## src/rtl/car_request_if.sv

```systemverilog
// Signal bundle between the roadside car request unit and the traffic light controller.
// The slave modport is the request unit; the master modport is whatever drives the sensors and lights.
interface car_request_if #(
  parameter int CNT_W = 4
) ();

  logic             sensor_raw;
  logic             emergency_raw;
  logic             red;
  logic             yellow;
  logic             green;
  logic             car;
  logic             emergency;
  logic [CNT_W-1:0] queue_count;
  logic             served_pulse;
  logic             overflow;
  logic             light_error;

  modport slave (
    input  sensor_raw, emergency_raw, red, yellow, green,
    output car, emergency, queue_count, served_pulse, overflow, light_error
  );

  modport master (
    output sensor_raw, emergency_raw, red, yellow, green,
    input  car, emergency, queue_count, served_pulse, overflow, light_error
  );

endinterface

```

## src/rtl/car_request_unit.sv

```systemverilog
// Car request unit: debounces the roadside sensor and the emergency input, queues waiting cars,
// raises car towards the controller until the queue is served during green, and checks the lights.
//
//   state   | meaning
//   --------+---------------------------------------------------
//   IDLE    | queue empty, car low
//   REQUEST | cars waiting, car high, waiting for green
//   SERVING | green shown, one car retired per SERVE_CYCLES
module car_request_unit #(
  parameter int DEBOUNCE_CYCLES = 4,
  parameter int SERVE_CYCLES    = 3,
  parameter int CNT_W           = 4
) (
  input logic          clock,
  input logic          reset,
  car_request_if.slave bus
);

  localparam logic [3:0]       DB_LAST  = 4'(DEBOUNCE_CYCLES - 1);
  localparam logic [3:0]       SRV_LAST = 4'(SERVE_CYCLES - 1);
  localparam logic [CNT_W-1:0] Q_MAX    = '1;

  typedef enum logic [1:0] {
    IDLE    = 2'd0,
    REQUEST = 2'd1,
    SERVING = 2'd2
  } state_t;

  logic [1:0]       r_sens_sync;
  logic [1:0]       r_emer_sync;
  logic             r_sens_filt;
  logic             r_emer_filt;
  logic [3:0]       r_sens_cnt;
  logic [3:0]       r_emer_cnt;
  logic [CNT_W-1:0] r_queue;
  logic [3:0]       r_timer;
  state_t           r_state;
  logic             r_car;
  logic             r_pulse;
  logic             r_overflow;
  logic             r_light_err;
  logic             r_armed;

  logic w_sens_flip;
  logic w_emer_flip;
  logic w_arrival;
  logic w_green_only;
  logic w_queued;
  logic w_serve;
  logic w_onehot;

  assign w_sens_flip  = (r_sens_sync[1] != r_sens_filt) && (r_sens_cnt == DB_LAST);
  assign w_emer_flip  = (r_emer_sync[1] != r_emer_filt) && (r_emer_cnt == DB_LAST);
  assign w_arrival    = w_sens_flip && !r_sens_filt;
  assign w_green_only = bus.green && !bus.yellow && !bus.red;
  assign w_queued     = (r_queue != '0);
  assign w_serve      = (r_state == SERVING) && w_green_only && w_queued && (r_timer == SRV_LAST);
  assign w_onehot     = ( bus.red && !bus.yellow && !bus.green) ||
                        (!bus.red &&  bus.yellow && !bus.green) ||
                        (!bus.red && !bus.yellow &&  bus.green);

  always_ff @(posedge clock or negedge reset) begin
    if (!reset) begin
      r_sens_sync <= '0;
      r_emer_sync <= '0;
      r_sens_filt <= 1'b0;
      r_emer_filt <= 1'b0;
      r_sens_cnt  <= '0;
      r_emer_cnt  <= '0;
    end else begin
      r_sens_sync <= {r_sens_sync[0], bus.sensor_raw};
      r_emer_sync <= {r_emer_sync[0], bus.emergency_raw};

      if (r_sens_sync[1] == r_sens_filt) begin
        r_sens_cnt <= '0;
      end else if (w_sens_flip) begin
        r_sens_filt <= !r_sens_filt;
        r_sens_cnt  <= '0;
      end else begin
        r_sens_cnt <= r_sens_cnt + 4'd1;
      end

      if (r_emer_sync[1] == r_emer_filt) begin
        r_emer_cnt <= '0;
      end else if (w_emer_flip) begin
        r_emer_filt <= !r_emer_filt;
        r_emer_cnt  <= '0;
      end else begin
        r_emer_cnt <= r_emer_cnt + 4'd1;
      end
    end
  end

  // A serve and an arrival in the same cycle cancel; a lost arrival at saturation is flagged.
  always_ff @(posedge clock or negedge reset) begin
    if (!reset) begin
      r_queue    <= '0;
      r_overflow <= 1'b0;
      r_pulse    <= 1'b0;
    end else begin
      r_pulse <= w_serve;
      if (w_arrival && !w_serve) begin
        if (r_queue == Q_MAX) begin
          r_overflow <= 1'b1;
        end else begin
          r_queue <= r_queue + 1'b1;
        end
      end else if (w_serve && !w_arrival) begin
        r_queue <= r_queue - 1'b1;
      end
    end
  end

  always_ff @(posedge clock or negedge reset) begin
    if (!reset) begin
      r_state <= IDLE;
      r_car   <= 1'b0;
      r_timer <= '0;
    end else begin
      if ((r_state != SERVING) || !bus.green) begin
        r_timer <= '0;
      end else if (w_green_only && w_queued) begin
        r_timer <= w_serve ? 4'd0 : r_timer + 4'd1;
      end

      case (r_state)
        IDLE: begin
          if (w_queued) begin
            r_state <= REQUEST;
            r_car   <= 1'b1;
          end
        end
        REQUEST: begin
          if (bus.green) begin
            r_state <= SERVING;
          end
        end
        SERVING: begin
          if (!w_queued) begin
            r_state <= IDLE;
            r_car   <= 1'b0;
          end else if (!bus.green) begin
            r_state <= REQUEST;
          end
        end
        default: begin
          r_state <= IDLE;
          r_car   <= 1'b0;
        end
      endcase
    end
  end

  // The first edge after reset release only arms the light check.
  always_ff @(posedge clock or negedge reset) begin
    if (!reset) begin
      r_armed     <= 1'b0;
      r_light_err <= 1'b0;
    end else begin
      r_armed <= 1'b1;
      if (r_armed && !w_onehot) begin
        r_light_err <= 1'b1;
      end
    end
  end

  assign bus.car          = r_car;
  assign bus.emergency    = r_emer_filt;
  assign bus.queue_count  = r_queue;
  assign bus.served_pulse = r_pulse;
  assign bus.overflow     = r_overflow;
  assign bus.light_error  = r_light_err;

endmodule

```

## src/flat_wrapper.sv

```systemverilog
// flat-port wrapper written by rule: the top's interface ports become plain ports
module car_request_unit_flat 
#(
  parameter int DEBOUNCE_CYCLES = 4,
  parameter int SERVE_CYCLES    = 3,
  parameter int CNT_W           = 4
)
  (clock, reset, bus_sensor_raw, bus_emergency_raw, bus_red, bus_yellow, bus_green, bus_car, bus_emergency, bus_queue_count, bus_served_pulse, bus_overflow, bus_light_error);
  car_request_if #(.CNT_W(CNT_W)) bus_i ();
  input logic clock;
  input logic reset;
  input wire logic [$bits(bus_i.sensor_raw)-1:0] bus_sensor_raw;
  input wire logic [$bits(bus_i.emergency_raw)-1:0] bus_emergency_raw;
  input wire logic [$bits(bus_i.red)-1:0] bus_red;
  input wire logic [$bits(bus_i.yellow)-1:0] bus_yellow;
  input wire logic [$bits(bus_i.green)-1:0] bus_green;
  output wire logic [$bits(bus_i.car)-1:0] bus_car;
  output wire logic [$bits(bus_i.emergency)-1:0] bus_emergency;
  output wire logic [$bits(bus_i.queue_count)-1:0] bus_queue_count;
  output wire logic [$bits(bus_i.served_pulse)-1:0] bus_served_pulse;
  output wire logic [$bits(bus_i.overflow)-1:0] bus_overflow;
  output wire logic [$bits(bus_i.light_error)-1:0] bus_light_error;
  assign bus_i.sensor_raw = bus_sensor_raw;
  assign bus_i.emergency_raw = bus_emergency_raw;
  assign bus_i.red = bus_red;
  assign bus_i.yellow = bus_yellow;
  assign bus_i.green = bus_green;
  assign bus_car = bus_i.car;
  assign bus_emergency = bus_i.emergency;
  assign bus_queue_count = bus_i.queue_count;
  assign bus_served_pulse = bus_i.served_pulse;
  assign bus_overflow = bus_i.overflow;
  assign bus_light_error = bus_i.light_error;
  car_request_unit #(.DEBOUNCE_CYCLES(DEBOUNCE_CYCLES), .SERVE_CYCLES(SERVE_CYCLES), .CNT_W(CNT_W)) u_core (.clock(clock), .reset(reset), .bus(bus_i));
endmodule
```

## config.mk

```make
export PLATFORM = asap7
export DESIGN_NAME = car_request_unit_flat
export DESIGN_NICKNAME = d
export VERILOG_FILES = /design/src/rtl/car_request_if.sv /design/src/rtl/car_request_unit.sv /design/src/flat_wrapper.sv
export SDC_FILE = /design/constraint.sdc
export NUM_CORES = 1
export LEC_CHECK = 0
export ABC_AREA = 1
export ABC_CLOCK_PERIOD_IN_PS = 445
export BUFFER_PORTS_ARGS = -buffer_cell BUFx2_ASAP7_75t_R
export CAP_MARGIN = 40
export CELL_PAD_IN_SITES_DETAIL_PLACEMENT = 0
export CELL_PAD_IN_SITES_GLOBAL_PLACEMENT = 1
export CORE_MARGIN = 1
export CORE_UTILIZATION = 52
export CORNER = TC
export CTS_CLUSTER_SIZE = 10
export DETAILED_ROUTE_END_ITERATION = 6
export HOLD_SLACK_MARGIN = 3.0
export PLACE_DENSITY = 0.92
export REMOVE_ABC_BUFFERS = 1
export SLEW_MARGIN = 20
export SYNTH_ARGS = -nofsm -noshare
export SYNTH_HDL_FRONTEND = slang
export SYNTH_SLANG_ARGS = --single-unit
```

## constraint.sdc

```tcl
# times in ps, capacitances in fF
create_clock -name clock -period 445 [get_ports clock]
set_clock_uncertainty 5 [all_clocks]
set_input_delay 66.75 -clock clock [delete_from_list [all_inputs] [get_ports clock]]
set_output_delay 66.75 -clock clock [all_outputs]
set_load 1 [all_outputs]
```

==> flow_metrics.env, run 1 <==
export IMPL_synthArstFlopShare_pct=100
export IMPL_cpMaxStageDelayCell="DFFASRHQNx1"
export IMPL_wl_per_cell_um=1.33
export IMPL_track_usage_pct=6.12
export IMPL_hpwlAfterDp_um=276
export IMPL_rsz0062_at_grt="false"
export IMPL_antenna_left=0
export IMPL_clockBufferDepth=2
export IMPL_die_h_um=8.74
export IMPL_gp_congestion=0.492
export IMPL_synth_adder_area_share_pct=0.864
export IMPL_vias_per_cell=5.46
export IMPL_htreeDepth=2
export IMPL_io_buffers=15
export IMPL_cp_num_cells=6
export IMPL_tightest_slew_ps=128
export IMPL_dieArea_um2=76.4
export IMPL_endpoint_kind="flip-flop"
export IMPL_cts_buffers_inserted=5
export IMPL_r2r_cells=6
export IMPL_ys_warn_count=1
export IMPL_fin_crit_sh_pct=67.1
export IMPL_synth_top_flop_cell="DFFASRHQNx1"
export IMPL_fin_ws_ps=146
export IMPL_synth_compound_area_share_pct=10.5
export IMPL_die_width_um=8.74
export IMPL_syn_inst=162
export IMPL_crit_required_ps=473
export IMPL_hold_path_class="in2reg"
export IMPL_power_density_nw_per_um2=9540
export IMPL_grt_overflow_total=0
export IMPL_hold_depth=1
export IMPL_cts_hold_buffers_added=0
export IMPL_insertedDiodeCount=0
export IMPL_cts_resized=0
export IMPL_vdd_ir_drop_max_mv=2.01
export IMPL_status="completed"
export IMPL_grt_pass1_wl_um=604
export IMPL_final_area_um2=27.9
export IMPL_syn_area_um2=23.6
export IMPL_dpl_cell_area_um2=27.3
export IMPL_nets=220
export IMPL_clock_sinks=29
export IMPL_crit_chain="AND2x4 > NAND2x2 > NAND2x2 > OAI21x1 > FAx1 > OAI21x1"
export IMPL_critical_path_arrival_ps=327
export IMPL_layout_drive_gt1_share_pct=25.5
export IMPL_cap_violations=0
export IMPL_setup_tns_ps=0
export IMPL_start_kind="flip-flop"
export IMPL_clk_latency_ps=49
export IMPL_drc=0
export IMPL_synth_seq_cells=29
export IMPL_setup_viol_count_final=0
export IMPL_worst_path_max_fanout=6
export IMPL_path_buf_inv=0
export IMPL_final_cells=260
export IMPL_cts_tree="done"
export IMPL_ys_seq_area_share_pct=46.5
export IMPL_leakage_nw=17.5
export IMPL_pre_cts_ws_ps=141
export IMPL_clock_root_buffer="BUFx2"
export IMPL_post_synth_and_or_nand_nor_area_fraction_pct=29.9
export IMPL_synth_xor_area_share_pct=5.49
export IMPL_core_area_um2=43.4
export IMPL_synth_distinct_cells=27
export IMPL_vias=1420
export IMPL_rows=24
export IMPL_clkTransAtPathRegs_ps=27
export IMPL_fmax_ghz=3.35
export IMPL_synth_comb_area_leader="simple AND/OR/NAND/NOR gates"
export IMPL_crit_family="flip-flops"
export IMPL_cts_setup_buffers=0
export IMPL_crit_type="reg2reg"
export IMPL_grt_pass1_vias=1437
export IMPL_syn_mean_instance_area_um2=0.146
export IMPL_routed_wl_um=346
export IMPL_start_util_pct=54.5
export IMPL_hold_viol_final=0
export IMPL_syn_to_final_growth_pct=17.9
export IMPL_drt_initial_drc_count=12
export IMPL_drv_slew=0
export IMPL_pin_count=16
export IMPL_period_minus_slack_ps=299
export IMPL_slew_limit_headroom_pct=60.0
export IMPL_slowest_delay_ps=95
export IMPL_dp_cells=253
export IMPL_grt_max_degree=30
export IMPL_dr_pass1_iters=2
-- synth_stat cells, types with 2 or more instances --
library cell / count / share of area [%]
NOR2x1: 16 / 5.9
OA21x2: 3 / 1.3
OR3x1: 3 / 1.1
AO21x1: 6 / 2.2
INVx2: 3 / 0.74
NAND3x1: 3 / 2.0
NAND2x2: 6 / 3.7
DFFASRHQNx1: 29 / 47
AND3x1: 7 / 2.6
INVx1: 28 / 5.2
NOR3x1: 4 / 2.7
AND4x1: 2 / 0.86
NAND2x1: 16 / 5.9
OAI21x1: 8 / 3.9
AOI21x1: 2 / 0.99
NOR2x2: 3 / 1.9
AND2x2: 7 / 2.6
OA211x2: 2 / 0.99
XOR2x2: 6 / 4.1
-- cell families (layout without fill, tap and decap cells) --
family          after synthesis  in the layout
fa+ha+maj                     1              1
other cells                   1             30
flops                        29             29
simple gates                 68             68
compound gates               23             23
xor+xnor                      8              8
buf+inv                      32             53
-- per-layer routing --
layer | routed length (um) | vias to the layer above | track usage, % | share of wire [%]
M1 | - | 566 | - | -
M2 | 126 | 792 | 11.8 | 36
M3 | 184 | 49 | 13.4 | 53
M4 | 22 | 13 | 2.52 | 6.4
M5 | 13 | 0 | 2.08 | 3.8
M6 | 0 | 0 | 0 | 0
M7 | 0 | - | 0 | 0
-- final cells by class --
| type | instances | area (um2) |
|---|---|---|
| tap | 48 | 1.40 |
| sequential | 29 | 11.0 |
| clock buffer | 7 | 0.612 |
| tie | 30 | 1.31 |
| inverter | 31 | 1.40 |
| multi-input combinational | 100 | 11.1 |
| fill | 241 | 15.5 |
| timing repair buffer | 15 | 1.09 |
-- worst reg2reg max path: stages (launching register included) --
cell,delay (ps)
DFFASRHQNx1,95
AND2x4,39
NAND2x2,15
NAND2x2,13
OAI21x1,31
FAx1,66
OAI21x1,20
-- through the flow --
step           hold slack, ps  utilization [%]  power [mW]
2_1_floorplan            40.6                -       0.201
3_3_place_gp             41.7             62.8       0.218
3_5_place_dp             42.4             62.8       0.222
4_1_cts                  9.47             64.2       0.267
5_1_grt                  5.92             64.2       0.276
6_report                 11.2             64.2       0.266
-- report_power, final --
group | switching [mW] | leakage, nW | internal, mW
combinational | 0.0606 | 12.1 | 0.0529
clock | 0.0248 | 0.648 | 0.0211
sequential | 0.0228 | 4.78 | 0.0835
total | 0.108 | 17.5 | 0.158
-- layout by cell type (no fill, tap or decap), types with 2 or more instances in the layout --
master and n:
TIEHIx1 30, DFFASRHQNx1 29, INVx1 28, BUFx2 21, NAND2x1 16, NOR2x1 16
OAI21x1 8, AND2x2 7, AND3x1 7, AO21x1 6, NAND2x2 6, XOR2x2 6
NOR3x1 4, INVx2 3, NOR2x2 3, OA21x2 3, NAND3x1 3, OR3x1 3
OA211x2 2, AOI21x1 2, AND4x1 2
-- worst paths after layout --
path / from / to / slack [ps]
max: u_core.bus.queue_count[3] / u_core.bus.queue_count[1] / 146
min: bus_sensor_raw / u_core.r_sens_sync[0] / 11
max reg2reg: u_core.bus.queue_count[3] / u_core.bus.queue_count[1] / 146
min reg2reg: u_core.r_sens_sync[0] / u_core.r_sens_sync[1] / 41
max in group asynchronous: reset / u_core.r_emer_cnt[0] / 376
min in group asynchronous: reset / u_core.r_emer_cnt[2] / 30
-- sequential cells by signal, summed over array words and instances, names as in the netlist, 2 cells and up --
signal	flops
u_core.r_sens_sync	2
u_core.bus.queue_count	4
u_core.r_timer	4
u_core.r_emer_cnt	4
u_core.r_state	2
u_core.r_sens_cnt	4
u_core.r_emer_sync	2
(Power assumes the default switching activity.)
==> run 2: changes to the inputs <==
ABC_CLOCK_PERIOD_IN_PS = 251   (was 445)
CORE_UTILIZATION = 43   (was 52)
PLACE_DENSITY = 0.82   (was 0.92)
clock period = 251 ps   (was 445 ps; I/O delays follow)
==> run 2 against run 1 <==
Effect of this change:
- the flow now finishes with violations (setup timing)
- setup slack worse by 150 ps
- combinational power grew to 2.5 times the previous value
- final area is 17% higher
- first-iteration DRC count is 100% higher
- critical path depth is 1 higher
- maximum frequency is 15% higher
- register-to-register slack worse by 150 ps
- total power is 110% higher
- sequential cell count stayed put
- non-clock buffer count is 47 higher
- final cell count is 21% higher
==> flow_metrics.env, run 2 (synthesis gave the netlist of run 1 again) <==
export IMPL_r2r_end="u_core.bus.queue_count[0]"
export IMPL_cp_num_cells=7
export IMPL_p_switching_mw=0.211
export IMPL_die_width_um=9.41
export IMPL_crit_family="simple AND/OR/NAND/NOR gates"
export IMPL_vias=1563
export IMPL_insertedDiodeCount=0
export IMPL_drv_slew=0
export IMPL_fmax_ghz=3.86
export IMPL_routed_wl_um=358
export IMPL_start_util_pct=44.1
export IMPL_endpoint_kind="flip-flop"
export IMPL_cpMaxStageDelayCell="DFFASRHQNx1"
export IMPL_clk_latency_ps=51
export IMPL_drt_initial_drc_count=24
export IMPL_rsz0062_at_grt="true"
export IMPL_seqCellArea_um2=11.0
export IMPL_grt_pass1_wl_um=605
export IMPL_period_minus_slack_ps=259
export IMPL_topRoutingLayerUsed="M5"
export IMPL_clkTransAtPathRegs_ps=31
export IMPL_grt_max_degree=30
export IMPL_io_buffers=15
export IMPL_critical_path_arrival_ps=286
export IMPL_grt_pass1_vias=1486
export IMPL_pre_cts_ws_ps=-12.3
export IMPL_min_from="bus_sensor_raw"
export IMPL_crit_start="u_core.r_state[0]"
export IMPL_wl_m2_um=139
export IMPL_path_buf_inv=1
export IMPL_switching_share_pct=38.3
export IMPL_r2r_cells=7
export IMPL_htreeDepth=2
export IMPL_tightest_slew_ps=127
export IMPL_status="finished, violations left"
export IMPL_slew_limit_headroom_pct=60.4
export IMPL_vias_per_cell=4.98
export IMPL_dp_cells=289
export IMPL_hpwlAfterDp_um=269
export IMPL_r2r_slack_ps=-8
export IMPL_gp_congestion=0.533
export IMPL_drc=0
export IMPL_power_share_sequential_pct=31.8
export IMPL_clock_root_buffer="BUFx2"
export IMPL_power_density_nw_per_um2=17000
export IMPL_dr_pass1_iters=4
export IMPL_slowest_delay_ps=77
export IMPL_crit_path_end="u_core.bus.queue_count[0]"
export IMPL_final_fill_count=327
export IMPL_wl_per_cell_um=1.14
export IMPL_dr_wl_m4_um=21
export IMPL_internal_power_mw=0.340
export IMPL_grt_overflow_total=0
export IMPL_crit_required_ps=278
export IMPL_worst_path_max_fanout=5
export IMPL_nets=267
export IMPL_cts_buffers_inserted=5
export IMPL_crit_chain="NAND2x2 > NOR3x1 > BUFx3 > NAND3x1 > NAND2x2 > OAI21x1 > XOR2x1"
export IMPL_hold_path_class="in2reg"
export IMPL_vdd_ir_drop_max_mv=3.10
export IMPL_fin_hold_ws_ps=10.8
export IMPL_multi_input_area_um2=11.2
export IMPL_rows=27
export IMPL_layout_drive_gt1_share_pct=40.4
export IMPL_start_kind="flip-flop"
export IMPL_clockBufferDepth=2
export IMPL_violations="setup timing"
export IMPL_p_clk_share_pct=15.8
export IMPL_crit_type="reg2reg"
export IMPL_clock_sinks=29
export IMPL_pin_count=16
export IMPL_fin_ws_ps=-8.07
export IMPL_syn_to_final_growth_pct=37.4
export IMPL_core_area_um2=53.5
export IMPL_die_h_um=9.41
export IMPL_setup_tns_ps=-29.5
export IMPL_dieArea_um2=88.6
export IMPL_cp_common_cell="NAND2x2"
export IMPL_rr_startpoint="u_core.r_state[0]"
export IMPL_power_frac_comb_pct=52.3
export IMPL_mostFrequentLayoutCell="BUFx3"
export IMPL_track_usage_pct=5.41
export IMPL_m3WireLength_um=183
export IMPL_final_cells=314
export IMPL_cts_tree="done"
export IMPL_hold_viol_final=0
export IMPL_antenna_left=0
export IMPL_mostFrequentLayoutCells="BUFx3, TIEHIx1, DFFASRHQNx1"
export IMPL_setup_viol_count_final=4
export IMPL_cap_violations=0
export IMPL_leakage_nw=25.1
export IMPL_fin_crit_sh_pct=103
run 2: cell count changes in the layout (fill, tap and decap cells not counted), sizes merged:
cell,delta
BUF,+46
INV,+2
run 2: worst min path at each step:
stage / end / cells after the start
2_1_floorplan: u_core.bus.car / 0
3_3_place_gp: u_core.r_emer_sync[0] / 1
3_5_place_dp: u_core.r_sens_sync[0] / 1
4_1_cts: u_core.r_sens_sync[0] / 3
5_1_grt: u_core.r_sens_sync[0] / 3
6_report: u_core.r_sens_sync[0] / 3
run 2: final cells by class:
cell class	instances	share of cell area, %
Multi-Input combinational cell	100	34.4
Sequential cell	29	33.9
Timing Repair Buffer	62	16.3
Tap cell	54	4.85
Inverter	31	4.40
Tie cell	30	4.04
Clock buffer	6	1.66
Clock inverter	2	0.494
run 2: power by group through the flow:
stage | combinational [mW] | clock [mW] | sequential, mW
after floorplan | 0.169 | 0 | 0.188
after global placement | 0.257 | 0 | 0.179
after detailed placement | 0.258 | 0 | 0.180
after CTS | 0.269 | 0.0891 | 0.176
after global routing | 0.303 | 0.0936 | 0.178
final | 0.288 | 0.0872 | 0.175
run 2: metrics by stage:
step                instance area, um2  utilization, %  total power [mW]
floorplan                         24.8               -             0.357
global placement                  30.0            56.1             0.436
detailed placement                30.0            56.1             0.438
CTS                               31.7            59.3             0.534
global route                      32.5            60.6             0.574
finish                            32.5            60.6             0.551
run 2: worst reg2reg max path, stage delays in order (launching register included):
cell	delay [ps]
DFFASRHQNx1	77
NAND2x2	23
NOR3x1	25
BUFx3	25
NAND3x1	17
NAND2x2	15
OAI21x1	23
XOR2x1	30
run 2: routing by layer:
metal  track usage, %  vias up
M3               10.6       50
M2               11.6      839
M6                  0        0
M5               2.43        0
M4               1.86       13
M1                  -      661
M7                  0        -
run 2: what timing repair did:
action / CTS / global route
hold buffers: 5 / 0
setup endpoints to repair: 5 / 8
gates resized for setup: 1 / 6
pin swaps: 14 / 10
hold endpoints to repair: 31 / 0
setup buffers: 7 / 5
